File: src/rtl/dlx_dmem_arbiter.sv
// dlx_dmem_arbiter: shares the single-port data RAM between the DLX memory stage and a debug port,
// one captured access at a time, round-robin on ties.
module dlx_dmem_arbiter #(
  parameter int ADDR_W    = 32,
  parameter int DATA_W    = 32,
  parameter int MEM_WORDS = 64
) (
  input  logic              clock,
  input  logic              reset,
  input  logic              cpu_req,
  input  logic              cpu_we,
  input  logic [ADDR_W-1:0] cpu_addr,
  input  logic [DATA_W-1:0] cpu_wdata,
  output logic [DATA_W-1:0] cpu_rdata,
  output logic              cpu_ack,
  output logic              cpu_err,
  output logic              cpu_stall,
  input  logic              dbg_req,
  input  logic              dbg_we,
  input  logic [ADDR_W-1:0] dbg_addr,
  input  logic [DATA_W-1:0] dbg_wdata,
  output logic [DATA_W-1:0] dbg_rdata,
  output logic              dbg_ack,
  output logic              dbg_err,
  output logic [ADDR_W-1:0] ram_addr,
  output logic              ram_we,
  output logic [DATA_W-1:0] ram_wdata,
  input  logic [DATA_W-1:0] ram_rdata
);
  typedef enum logic [1:0] {IDLE, ACCESS, RESP} state_t;
  localparam logic [ADDR_W-1:0] LIMIT = ADDR_W'(MEM_WORDS * 4);
  state_t state, state_nx;
  // owner and last_grant: 1 = debug port, 0 = pipeline
  logic owner, last_grant, cap_we, cap_err;
  logic any_req, pick_dbg, sel_we, sel_err;
  logic [ADDR_W-1:0] sel_addr;
  logic [DATA_W-1:0] sel_wdata, rd_val;
  always_comb begin
    any_req   = cpu_req | dbg_req;
    pick_dbg  = dbg_req & (~cpu_req | ~last_grant);
    sel_we    = pick_dbg ? dbg_we : cpu_we;
    sel_addr  = pick_dbg ? dbg_addr : cpu_addr;
    sel_wdata = pick_dbg ? dbg_wdata : cpu_wdata;
    sel_err   = (sel_addr >= LIMIT) || (sel_addr[1:0] != 2'b00);
    rd_val    = (cap_we | cap_err) ? '0 : ram_rdata;
    state_nx  = state == IDLE ? (any_req ? ACCESS : IDLE) : state == ACCESS ? RESP : IDLE;
  end
  assign cpu_stall = cpu_req & ~cpu_ack;
  // ram_addr/ram_wdata double as the captured request so the RAM never sees live inputs
  always_ff @(posedge clock or negedge reset) begin
    if (!reset) begin
      state      <= IDLE;
      owner      <= 1'b0;
      last_grant <= 1'b1;
      cap_we     <= 1'b0;
      cap_err    <= 1'b0;
      ram_addr   <= '0;
      ram_wdata  <= '0;
      ram_we     <= 1'b0;
      cpu_rdata  <= '0;
      dbg_rdata  <= '0;
      cpu_ack    <= 1'b0;
      dbg_ack    <= 1'b0;
      cpu_err    <= 1'b0;
      dbg_err    <= 1'b0;
    end else begin
      state <= state_nx;
      case (state)
        IDLE: if (any_req) begin
          owner     <= pick_dbg;
          cap_we    <= sel_we;
          cap_err   <= sel_err;
          ram_addr  <= sel_addr;
          ram_wdata <= sel_wdata;
          ram_we    <= sel_we & ~sel_err;
        end
        ACCESS: begin
          ram_we <= 1'b0;
          if (owner) begin
            dbg_rdata <= rd_val;
            dbg_ack   <= 1'b1;
            dbg_err   <= cap_err;
          end else begin
            cpu_rdata <= rd_val;
            cpu_ack   <= 1'b1;
            cpu_err   <= cap_err;
          end
        end
        RESP: begin
          cpu_ack    <= 1'b0;
          dbg_ack    <= 1'b0;
          cpu_err    <= 1'b0;
          dbg_err    <= 1'b0;
          last_grant <= owner;
        end
        default: ;
      endcase
    end
  end
endmodule

File: config.mk
export PLATFORM = asap7
export DESIGN_NAME = dlx_dmem_arbiter
export DESIGN_NICKNAME = d
export VERILOG_FILES = /design/src/rtl/dlx_dmem_arbiter.sv
export SDC_FILE = /design/constraint.sdc
export NUM_CORES = 1
export LEC_CHECK = 0
export ABC_AREA = 1
export BUFFER_PORTS_ARGS = -buffer_cell BUFx2_ASAP7_75t_R
export CAP_MARGIN = 20
export CORE_ASPECT_RATIO = 0.7
export CORE_MARGIN = 0.5
export CORE_UTILIZATION = 45
export CORNER = BC
export CTS_CLUSTER_DIAMETER = 10
export DETAILED_ROUTE_END_ITERATION = 7
export HOLD_SLACK_MARGIN = 5.0
export PLACE_DENSITY_LB_ADDON = 0.05
export RECOVER_POWER = 25
export SETUP_SLACK_MARGIN = 5.0
export SLEW_MARGIN = 20
export SYNTH_ARGS = -nofsm -noshare
export SYNTH_HDL_FRONTEND = slang
export SYNTH_SLANG_ARGS = --single-unit
File: constraint.sdc
# times in ps, capacitances in fF
create_clock -name clock -period 190 [get_ports clock]
set_input_delay 38 -clock clock [delete_from_list [all_inputs] [get_ports clock]]
set_output_delay 38 -clock clock [all_outputs]
set_load 1 [all_outputs]
==> metrics.yaml, run 1 <==
power_and_ir_drop:
  power_mw: 6.21
  vdd_drop_max_mv: 14.0
  power_density_mw_per_mm2: 42300
  power.leakage_nw: 72.1
synthesis:
  synth_top_cells_by_count: "AO21x1_ASAP7_75t_R (174), INVx1_ASAP7_75t_R (163), DFFASRHQNx1_ASAP7_75t_R (139)"
  synthesized_netlist_cell_count: 767
  seq_area_frac_synth: 0.520
  ys_ff_latch: 139
  synth-main-ff-cell: "DFFASRHQNx1_ASAP7_75t_R"
  synth_area_leader_cell: "DFFASRHQNx1_ASAP7_75t_R"
  synthTopCellsByArea: "DFFASRHQNx1_ASAP7_75t_R (52%), AO21x1_ASAP7_75t_R (15%), INVx1_ASAP7_75t_R (7.0%)"
  async_reset_ff_frac: 1.00
  synth_top_cell_area_share: 0.520
  mappedNetlistArea_um2: 101
  post_synth_num_cell_types: 19
  avgSynthCellArea_um2: 0.132
  ys_warn_count: 1
  synth_most_common_cell: "AO21x1_ASAP7_75t_R"
detailed_routing:
  vias_per_cell: 6.14
  detailedRoute.firstPassIterationCount: 4
  postRouteWirelength_um: 2440
  route.vias.total: 8794
  avgRoutedWirePerCell_um: 1.70
  drc: 0
  dr.first_iter.drc_count: 185
  final_antenna_net_count: 0
place:
  post-place-ws_ps: -24.7
  port_buffers: 299
  detailed_place_hpwl_um: 1770
  placer_congestion: 0.560
clock_network:
  worst_setup_hold_path_clk_slew_ps: 12
  clkLatencyLatePin_ps: 62
  cts_htree_levels: 4
  tritoncts_clock_tree: "done"
  cts_buffer_depth: 2
  cts_num_sinks: 139
  cts_made_buffers: 17
  clock-root-buffer: "BUFx4_ASAP7_75t_R"
hold_path:
  timing.hold.worst_endpoint: "ram_addr[19]$_DFFE_PN0P_"
  min-delay-start: "dbg_addr[19]"
  worst_hold_path.num_cells: 4
  worst_hold_path_type: "input pin to flip-flop"
setup_path:
  cpMaxStageDelayCell: "DFFASRHQNx1_ASAP7_75t_R"
  required_time_at_the_endpoint_of_the_critical_path_ps: 236
  critical_path_arrival_ps: 261
  crit_path_frequent_cell: "NOR2x1_ASAP7_75t_R"
  start_kind: "flip-flop"
  worst_setup_path_end_kind: "flip-flop"
  list_of_cells_traversed_by_the_critical_path: "INVx1 > NOR2x1 > AND2x4 > BUFx24 > NOR2x1 > AO21x1"
  worst-path-max-fanout: 77
  cp.buffers_inverters: 2
  rrSetupSlack_ps: -25
  path_delay_family: "simple AND/OR/NAND/NOR gates"
  timing.rr.start: "state[1]$_DFF_PN0_"
  slowest_delay_ps: 43
  worstSetupPathType: "flip-flop to flip-flop"
  rr_endpoint: "ram_addr[0]$_DFFE_PN0P_"
  worst_r2r_path_depth: 6
floorplanning:
  ioPinCount: 300
  fp-row-count: 46
  width_of_the_die_um: 18.9
  initial_core_util: 0.456
  floorplan.core_area_um2: 222
  floorplan.die.height_um: 13.6
  die_area_um2: 257
job:
  drv.max_cap_violation_count: 0
layout:
  share_of_final_layout_standard_cells_stronger_than_drive_strength_1: 0.395
  fin_nets: 1493
  multiInputGateArea_um2: 37.8
  layout-area-overhead-vs-synth_pct: 44.9
  filler_cell_count: 1283
  final_core_utilization: 0.661
  regArea_um2: 52.7
  n_diodes: 0
sta:
  fin_ws_ps: -25.1
  final_cycle_share: 1.13
  drv_slew: 0
  skew_ps: 4.18
  slew_headroom: 0.448
  post_layout_minimum_cycle_time_ps: 215
  post_route_setup_tns_ps: -421
  rsz0062_at_grt: "true"
  final_hold_viol_count: 0
  worst_pin_slew_ps: 177
  finalSetupViolCount: 53
  timing.fmax_mhz: 4650
global_routing:
  grtUsageTotal: 0.116
  grt_pass1_wl_um: 3790
  grt_remaining_overflow: 0
  first_global_vias: 8144
  maximum_number_of_pins_on_one_net_before_global_route_repair: 78
run_status:
  outcome: "complete, but fails checks"
  failed_checks: "setup timing"
[worst max-delay path by stage]
stage                                start                   endpoint  slack, ps  depth (start not counted)
floorplan               state[1]$_DFF_PN0_  ram_wdata[26]$_DFFE_PN0P_       -0.6                          9
global placement                   cpu_req        cap_err$_DFFE_PN0P_        -22                         11
detailed placement                 cpu_req        cap_err$_DFFE_PN0P_        -25                         11
CTS                 last_grant$_DFFE_PN1P_        cap_err$_DFFE_PN0P_        -17                          9
global route        last_grant$_DFFE_PN1P_        cap_err$_DFFE_PN0P_        -25                         10
finish                  state[1]$_DFF_PN0_    ram_addr[0]$_DFFE_PN0P_        -25                          6
[metrics by stage]
stage / hold WS (ps) / instance area [um^2] / cells
after detailed placement: 39.0 / 133 / 1290
after global routing: 5.66 / 147 / 1432
after global placement: 39.5 / 133 / 1290
final: 8.29 / 147 / 1432
after CTS: 5.11 / 146 / 1425
after floorplan: 12.2 / 108 / 905
[where the power goes]
| part | total (mW) | switching [mW] | internal (mW) |
|---|---|---|---|
| sequential | 2.02 | 0.203 | 1.82 |
| combinational | 3.08 | 1.50 | 1.57 |
| clock | 1.11 | 0.480 | 0.634 |
| total | 6.21 | 2.19 | 4.02 |
[cell usage in the layout (no fill, tap or decap)]
cell type / synthesis / final
BUFx24_ASAP7_75t_R: 0 / 1
INVx1_ASAP7_75t_R: 163 / 162
NOR3x1_ASAP7_75t_R: 1 / 1
NAND2x1_ASAP7_75t_R: 67 / 66
AND2x2_ASAP7_75t_R: 3 / 2
CKINVDCx5p33_ASAP7_75t_R: 0 / 1
INVx2_ASAP7_75t_R: 1 / 1
BUFx12f_ASAP7_75t_R: 0 / 2
AO21x1_ASAP7_75t_R: 174 / 174
BUFx4f_ASAP7_75t_R: 0 / 2
NAND3x1_ASAP7_75t_R: 2 / 2
BUFx3_ASAP7_75t_R: 7 / 24
NOR2x1_ASAP7_75t_R: 46 / 45
DFFASRHQNx1_ASAP7_75t_R: 139 / 139
TIEHIx1_ASAP7_75t_R: 1 / 139
BUFx4_ASAP7_75t_R: 0 / 1
BUFx12_ASAP7_75t_R: 0 / 2
OA21x2_ASAP7_75t_R: 38 / 38
BUFx10_ASAP7_75t_R: 0 / 16
BUFx2_ASAP7_75t_R: 39 / 410
AOI21x1_ASAP7_75t_R: 3 / 3
INVx4_ASAP7_75t_R: 0 / 2
BUFx6f_ASAP7_75t_R: 2 / 13
AND2x4_ASAP7_75t_R: 1 / 2
INVx3_ASAP7_75t_R: 0 / 5
INVx5_ASAP7_75t_R: 0 / 4
AO32x1_ASAP7_75t_R: 2 / 2
BUFx8_ASAP7_75t_R: 0 / 1
OAI21x1_ASAP7_75t_R: 11 / 11
NAND2x2_ASAP7_75t_R: 0 / 1
NOR2x2_ASAP7_75t_R: 0 / 1
AND3x1_ASAP7_75t_R: 67 / 67
[registers in the layout, summed over array words and instances (netlist names), 2 cells and up]
name       flops
dbg_rdata     32
cpu_rdata     32
ram_wdata     32
state          2
ram_addr      32
[metal layers]
layer  GRT usage  vias up  wire length, um
M2         0.274     4578              947
M3         0.210      647             1080
M7             0        -                0
M4        0.0521      183              300
M5        0.0364        2              117
M6             0        2                0
M1             -     3382                -
[worst reg2reg max path, stage delays in order (launching register included)]
cell                     delay [ps]
DFFASRHQNx1_ASAP7_75t_R          43
INVx1_ASAP7_75t_R                15
NOR2x1_ASAP7_75t_R               13
AND2x4_ASAP7_75t_R               18
BUFx24_ASAP7_75t_R               21
NOR2x1_ASAP7_75t_R               74
AO21x1_ASAP7_75t_R               15
[logic make-up (layout without fill, tap and decap cells)]
kind of cell	after synthesis	after routing	synth area share
flops	139	139	0.520
buf+inv	212	647	0.108
compound gates	228	228	0.207
simple gates	187	187	0.164
other cells	1	139	0.000432
[area by class of cell]
cell class,count,share of cell area
clock buffers,21,0.0278
flip-flops and latches,139,0.359
clock inverters,11,0.00815
inverters,164,0.0492
repair buffers,451,0.239
tie cells,139,0.0414
well taps,92,0.0183
multi-input cells,415,0.257
[what timing repair did]
action | 4_1_cts | 5_1_grt
setup endpoints to repair | 41 | 77
setup buffers | 3 | 0
endpoints found under the hold margin | 129 | 5
pin swaps | 0 | 1
resized for setup | 8 | 7
gates cloned | 0 | 1
hold buffers | 100 | 6
No activity file was read; power rests on OpenSTA's default activity.
==> run 2, diff against run 1 <==
--- a/config.mk
+++ b/config.mk
@@ -5,7 +5,6 @@
 export SDC_FILE = /design/constraint.sdc
 export NUM_CORES = 1
 export LEC_CHECK = 0
-export ABC_AREA = 1
 export BUFFER_PORTS_ARGS = -buffer_cell BUFx2_ASAP7_75t_R
 export CAP_MARGIN = 20
 export CORE_ASPECT_RATIO = 0.7
@@ -16,7 +15,7 @@
 export DETAILED_ROUTE_END_ITERATION = 7
 export HOLD_SLACK_MARGIN = 5.0
 export PLACE_DENSITY_LB_ADDON = 0.05
-export RECOVER_POWER = 25
+export RECOVER_POWER = 100
 export SETUP_SLACK_MARGIN = 5.0
 export SLEW_MARGIN = 20
 export SYNTH_ARGS = -nofsm -noshare
==> run 2 against run 1 <==
- the run still ends with setup timing unresolved
- count of clock-buffer cells in the layout up 2
- clock power about the same
- largest cell class unchanged
- area after synthesis rose by 3.3%
- hold slack got worse by 1.8 ps
- synthesized cell count rose by 2.9%
- clock skew shrank 0.27 ps
- critical path depth is the same
- critical path type unchanged
- non-clock buffer count rose by 44
- combinational power shrank 30%
==> metrics.yaml, run 2 <==
power_and_ir_drop:
  power_density_mw_per_mm2: 31500
  power.leakage_nw: 79.1
  power_mw: 4.85
  vdd_drop_max_mv: 10.4
detailed_routing:
  route.vias.total: 9382
  wl_m2_um: 964
  avgRoutedWirePerCell_um: 1.79
  detailedRoute.firstPassIterationCount: 4
  top_signal_layer_used: "M5"
  dr_wl_m3_um: 1260
  postRouteWirelength_um: 2680
  vias_per_cell: 6.26
  final_antenna_net_count: 0
  drc: 0
  dr_wl_m4_um: 357
  dr.first_iter.drc_count: 248
global_routing:
  maximum_number_of_pins_on_one_net_before_global_route_repair: 36
  grt_remaining_overflow: 0
  first_global_vias: 8893
  grtUsageTotal: 0.121
  grt_pass1_wl_um: 4150
run_status:
  failed_checks: "setup timing"
  outcome: "complete, but fails checks"
setup_path:
  required_time_at_the_endpoint_of_the_critical_path_ps: 236
  worst-path-max-fanout: 6
  rrSetupSlack_ps: -9
  timing.rr.start: "last_grant$_DFFE_PN1P_"
  worst_setup_path_startpoint: "last_grant$_DFFE_PN1P_"
  start_kind: "flip-flop"
  critical_path_arrival_ps: 246
  cp-endpoint: "ram_we$_DFFE_PN0P_"
  rr_endpoint: "ram_we$_DFFE_PN0P_"
  worstSetupPathType: "flip-flop to flip-flop"
  worst_setup_path_end_kind: "flip-flop"
  worst_r2r_path_depth: 6
clock_network:
  clock-root-buffer: "BUFx4_ASAP7_75t_R"
  cts_made_buffers: 17
  cts_num_sinks: 139
  cts_buffer_depth: 2
  tritoncts_clock_tree: "done"
  clkLatencyLatePin_ps: 61
  cts_htree_levels: 4
  worst_setup_hold_path_clk_slew_ps: 12
synthesis:
  synth_area_leader_cell: "DFFASRHQNx1_ASAP7_75t_R"
  synth_top_cells_by_count: "INVx1_ASAP7_75t_R (193), DFFASRHQNx1_ASAP7_75t_R (139), AO21x1_ASAP7_75t_R (78)"
  post_synth_num_cell_types: 21
  mappedNetlistArea_um2: 105
  async_reset_ff_frac: 1.00
  synth_top_cell_area_share: 0.504
  synth_most_common_cell: "INVx1_ASAP7_75t_R"
  seq_area_frac_synth: 0.504
  avgSynthCellArea_um2: 0.133
  synthTopCellsByArea: "DFFASRHQNx1_ASAP7_75t_R (50%), INVx1_ASAP7_75t_R (8.1%), OA211x2_ASAP7_75t_R (6.9%)"
  ys_ff_latch: 139
  synth-main-ff-cell: "DFFASRHQNx1_ASAP7_75t_R"
  ys_warn_count: 1
  synthesized_netlist_cell_count: 789
sta:
  rsz0062_at_grt: "true"
  skew_ps: 3.91
  slew_headroom: 0.629
  final_cycle_share: 1.05
  timing.fmax_mhz: 5020
  finalSetupViolCount: 19
  drv_slew: 0
  fin_ws_ps: -9.35
  post_layout_minimum_cycle_time_ps: 199
  final_hold_viol_count: 0
  worst_pin_slew_ps: 119
layout:
  layout.cells.non_filler: 1499
  fin_nets: 1559
  final_core_utilization: 0.670
  layout.cells.most_common: "BUFx2_ASAP7_75t_R"
  layout-area-overhead-vs-synth_pct: 47.4
  n_diodes: 0
  share_of_final_layout_standard_cells_stronger_than_drive_strength_1: 0.434
  most-common-layout-cells: "BUFx2_ASAP7_75t_R (455), INVx1_ASAP7_75t_R (195), DFFASRHQNx1_ASAP7_75t_R (139), TIEHIx1_ASAP7_75t_R (139), AO21x1_ASAP7_75t_R (78)"
floorplanning:
  floorplan.die.height_um: 13.8
  initial_core_util: 0.454
  die_area_um2: 265
  width_of_the_die_um: 19.2
  floorplan.core_area_um2: 230
  ioPinCount: 300
  fp-row-count: 47
place:
  port_buffers: 299
  detailed_place_hpwl_um: 1880
  placer_congestion: 0.555
  dp.cells: 1311
job:
  drv.max_cap_violation_count: 0
hold_path:
  worst_hold_path_type: "input pin to flip-flop"
[run 2: cell types whose count changed in the layout (fill, tap and decap cells not counted), sizes merged, moves of 27 or more]
cell,previous run,this run
AND3,67,34
AO21,174,78
AOI21,3,59
BUF,472,518
INV,174,204
OA21,38,11
OA211,0,62
[run 2: power by group]
group | switching, mW | leakage [nW] | internal (mW)
registers | 0.235 | 15.4 | 1.34
clock network | 0.461 | 4.65 | 0.663
logic | 1.12 | 59.0 | 1.03
total | 1.81 | 79.1 | 3.04
[run 2: cells by family after synthesis]
| group | after synthesis | share of synthesized area |
|---|---|---|
| other | 1 | 0.000418 |
| buffers and inverters | 244 | 0.117 |
| and+or+nand+nor | 188 | 0.160 |
| DFF | 139 | 0.504 |
| AOI/OAI and AO/OA | 217 | 0.219 |
[run 2: layout make-up]
| type | instances | area, um^2 |
|---|---|---|
| clock buffer | 23 | 4.39 |
| clock inverter | 8 | 0.700 |
| fill | 1288 | 76.0 |
| inverter | 196 | 8.60 |
| multi-input combinational | 405 | 39.7 |
| sequential | 139 | 52.7 |
| tap | 94 | 2.74 |
| tie | 139 | 6.08 |
| timing repair buffer | 495 | 39.3 |
[run 2: repair_timing]
item / 4_1_cts / 5_1_grt
endpoints found under the setup margin: 52 / 57
pin swaps: 3 / 6
hold buffers: 135 / 6
setup buffers: 3 / 3
resized for setup: 9 / 22
cloned: 2 / 8
endpoints found under the hold margin: 141 / 6
[run 2: per-stage QoR]
step / TNS [ps] / instance area, um^2 / hold WS, ps / setup WS, ps
5_1_grt: -299 / 154 / 5.00 / -14.5
3_3_place_gp: -602 / 136 / 38.3 / -14.9
3_5_place_dp: -637 / 136 / 38.4 / -15.7
2_1_floorplan: 0 / 111 / 12.2 / 5.86
4_1_cts: -110 / 152 / 5.05 / -10.1
6_report: -66.7 / 154 / 6.52 / -9.35
[run 2: worst max-delay path, cell delays in order, from the launching register on]
cell and delay (ps):
DFFASRHQNx1_ASAP7_75t_R 50, OAI21x1_ASAP7_75t_R 15, BUFx6f_ASAP7_75t_R 18, OR4x1_ASAP7_75t_R 27, AO22x1_ASAP7_75t_R 22, OR5x1_ASAP7_75t_R 38, OAI21x1_ASAP7_75t_R 10
[run 2: layer usage]
| layer | vias to the layer above | GRT usage |
|---|---|---|
| M6 | 0 | 0 |
| M4 | 179 | 0.0470 |
| M1 | 3549 | - |
| M3 | 744 | 0.234 |
| M7 | - | 0 |
| M5 | 0 | 0.0311 |
| M2 | 4910 | 0.287 |
[run 2: worst min-delay path by stage]
stage | startpoint | endpoint | slack, ps | cells after the start
after CTS | cpu_addr[17] | ram_addr[17]$_DFFE_PN0P_ | 5 | 3
after floorplan | reset | last_grant$_DFFE_PN1P_ | 12 | 0
final | cpu_wdata[0] | ram_wdata[0]$_DFFE_PN0P_ | 7 | 4
after detailed placement | dbg_ack$_DFFE_PN0P_ | dbg_ack$_DFFE_PN0P_ | 38 | 1
after global routing | cpu_wdata[0] | ram_wdata[0]$_DFFE_PN0P_ | 5 | 4
after global placement | dbg_ack$_DFFE_PN0P_ | dbg_ack$_DFFE_PN0P_ | 38 | 1
==> run 3, diff against run 2 <==
--- a/config.mk
+++ b/config.mk
@@ -7,13 +7,15 @@
 export LEC_CHECK = 0
 export BUFFER_PORTS_ARGS = -buffer_cell BUFx2_ASAP7_75t_R
 export CAP_MARGIN = 20
+export CELL_PAD_IN_SITES_DETAIL_PLACEMENT = 0
+export CELL_PAD_IN_SITES_GLOBAL_PLACEMENT = 1
 export CORE_ASPECT_RATIO = 0.7
 export CORE_MARGIN = 0.5
-export CORE_UTILIZATION = 45
+export CORE_UTILIZATION = 35
 export CORNER = BC
 export CTS_CLUSTER_DIAMETER = 10
 export DETAILED_ROUTE_END_ITERATION = 7
-export HOLD_SLACK_MARGIN = 5.0
+export HOLD_SLACK_MARGIN = 3.0
 export PLACE_DENSITY_LB_ADDON = 0.05
 export RECOVER_POWER = 100
 export SETUP_SLACK_MARGIN = 5.0
==> run 3 against run 2 <==
- the flow still finishes with violations (setup timing)
- via count decreased by 2.1%
- die area increased by 27%
- final area increased by 0.85%
- fmax decreased by 1.3%
- combinational power about the same
- utilization decreased by 14 points
- first-iteration DRC count decreased by 33%
==> metrics.yaml, run 3 (synthesis results as in run 2) <==
run_status:
  outcome: "complete, but fails checks"
  failed_checks: "setup timing"
power_and_ir_drop:
  p_seq_frac: 0.326
  total_switching_power_mw: 1.88
  power_mw: 4.89
  power.leakage_nw: 79.8
  power.clock.fraction: 0.229
  power_density_mw_per_mm2: 31400
  power_switching_share: 0.385
  vdd_drop_max_mv: 11.7
  internal_power_mw: 3.01
  combinationalPowerShare: 0.445
clock_network:
  worst_setup_hold_path_clk_slew_ps: 13
  cts_num_sinks: 139
  cts_made_buffers: 17
  cts_htree_levels: 4
  cts_buffer_depth: 2
  clock-root-buffer: "BUFx4_ASAP7_75t_R"
  tritoncts_clock_tree: "done"
  clkLatencyLatePin_ps: 62
layout:
  layout.cells.non_filler: 1520
  regArea_um2: 52.7
  most-common-layout-cells: "BUFx2_ASAP7_75t_R (451), INVx1_ASAP7_75t_R (194), DFFASRHQNx1_ASAP7_75t_R (139), TIEHIx1_ASAP7_75t_R (139), AO21x1_ASAP7_75t_R (78)"
  multiInputGateArea_um2: 39.7
  share_of_final_layout_standard_cells_stronger_than_drive_strength_1: 0.438
  n_diodes: 0
  fin_nets: 1567
  layout.cells.most_common: "BUFx2_ASAP7_75t_R"
  filler_cell_count: 1686
  stdcell_area_um2: 156
  layout-area-overhead-vs-synth_pct: 48.6
setup_path:
  critical_path_arrival_ps: 249
  worst-path-max-fanout: 6
  worst_r2r_path_depth: 6
  rrSetupSlack_ps: -12
  worstSetupPathType: "flip-flop to flip-flop"
  list_of_cells_traversed_by_the_critical_path: "OAI21x1 > BUFx6f > OR3x1 > AO22x1 > OR5x1 > OAI21x1"
  worst_setup_path_end_kind: "flip-flop"
  start_kind: "flip-flop"
  required_time_at_the_endpoint_of_the_critical_path_ps: 237
  cpMaxStageDelayCell: "DFFASRHQNx1_ASAP7_75t_R"
  crit_path_frequent_cell: "OAI21x1_ASAP7_75t_R"
  slowest_delay_ps: 55
sta:
  finalSetupViolCount: 48
  fin_ws_ps: -12.0
  timing.fmax_mhz: 4950
  final_hold_viol_count: 0
  rsz0062_at_grt: "true"
  worst_pin_slew_ps: 169
  slew_headroom: 0.473
  post_layout_minimum_cycle_time_ps: 202
  final_cycle_share: 1.06
  drv_slew: 0
  post_route_setup_tns_ps: -189
  skew_ps: 3.63
place:
  port_buffers: 299
  placer_congestion: 0.555
  dp.cells: 1325
  detailed_place_hpwl_um: 2020
  postPlaceCellArea_um2: 136
global_routing:
  grt_pass1_wl_um: 4270
  maximum_number_of_pins_on_one_net_before_global_route_repair: 45
  grtUsageTotal: 0.0986
  first_global_vias: 8840
  grt_remaining_overflow: 0
floorplanning:
  floorplan.core_area_um2: 294
  floorplan.die.height_um: 15.5
  ioPinCount: 300
  initial_core_util: 0.355
  fp-row-count: 53
  die_area_um2: 335
  width_of_the_die_um: 21.7
detailed_routing:
  drc: 0
  detailedRoute.firstPassIterationCount: 4
  final_antenna_net_count: 0
  route.vias.total: 9185
  avgRoutedWirePerCell_um: 1.82
  dr.first_iter.drc_count: 167
  postRouteWirelength_um: 2760
  vias_per_cell: 6.04
hold_path:
  worst_hold_path_type: "input pin to flip-flop"
  worst_hold_path.num_cells: 4
job:
  drv.max_cap_violation_count: 0
[run 3: cell count changes in the layout (fill, tap and decap cells not counted), moves of 2 or more]
cell	delta
BUFx12_ASAP7_75t_R	-2
INVx5_ASAP7_75t_R	+7
BUFx4_ASAP7_75t_R	-2
BUFx6f_ASAP7_75t_R	+4
BUFx4f_ASAP7_75t_R	+2
BUFx3_ASAP7_75t_R	+7
INVx4_ASAP7_75t_R	-2
BUFx2_ASAP7_75t_R	-4
[run 3: stage by stage]
| step | setup WS, ps | hold WS (ps) | utilization |
|---|---|---|---|
| after floorplan | 5.86 | 12.2 | - |
| after global placement | -11.6 | 38.8 | 0.463 |
| after detailed placement | -13.0 | 38.3 | 0.463 |
| after CTS | -13.0 | 3.00 | 0.523 |
| after global routing | -18.4 | 2.91 | 0.528 |
| final | -12.0 | 5.02 | 0.528 |
[run 3: routing by layer]
metal | vias to the layer above | GRT usage | wire length, um
M7 | - | 0 | 0
M6 | 0 | 0 | 0
M5 | 0 | 0.0282 | 112
M4 | 169 | 0.0469 | 303
M3 | 598 | 0.174 | 1200
M2 | 4852 | 0.240 | 1150
M1 | 3566 | - | -
[run 3: cell type report]
type	instances	share of cell area
flip-flops and latches	139	0.339
clock inverters	13	0.00956
tie cells	139	0.0391
well taps	106	0.0199
multi-input cells	405	0.255
clock buffers	19	0.0243
repair buffers	503	0.258
inverters	196	0.0554
[run 3: timing repair]
action,in CTS,in global routing
resized for setup,22,16
endpoints found under the setup margin,57,58
cloned,4,5
pin swaps,5,10
hold buffers,143,4
endpoints found under the hold margin,146,4
setup buffers,4,5
[run 3: final timing paths]
check | start | endpoint
min reg2reg | ram_wdata[6]$_DFFE_PN0P_ | ram_wdata[6]$_DFFE_PN0P_
min | cpu_addr[16] | ram_addr[16]$_DFFE_PN0P_
max reg2reg | last_grant$_DFFE_PN1P_ | ram_we$_DFFE_PN0P_
min in group asynchronous | reset | ram_addr[21]$_DFFE_PN0P_
max | last_grant$_DFFE_PN1P_ | ram_we$_DFFE_PN0P_
max in group asynchronous | reset | ram_wdata[29]$_DFFE_PN0P_
[run 3: power by group through the flow]
stage | sequential (mW) | clock [mW] | combinational, mW
finish | 1.59 | 1.12 | 2.17
CTS | 1.60 | 1.13 | 2.15
global route | 1.61 | 1.17 | 2.29
detailed placement | 1.61 | 0 | 2.02
global placement | 1.62 | 0 | 2.02
floorplan | 1.57 | 0 | 1.39
[run 3: critical path, delay by kind of cell, from the launching register on]
| family | cells | cell delay (ps) |
|---|---|---|
| flops | 1 | 55 |
| compound gates | 3 | 50 |
| buf+inv | 1 | 21 |
| simple gates | 2 | 58 |
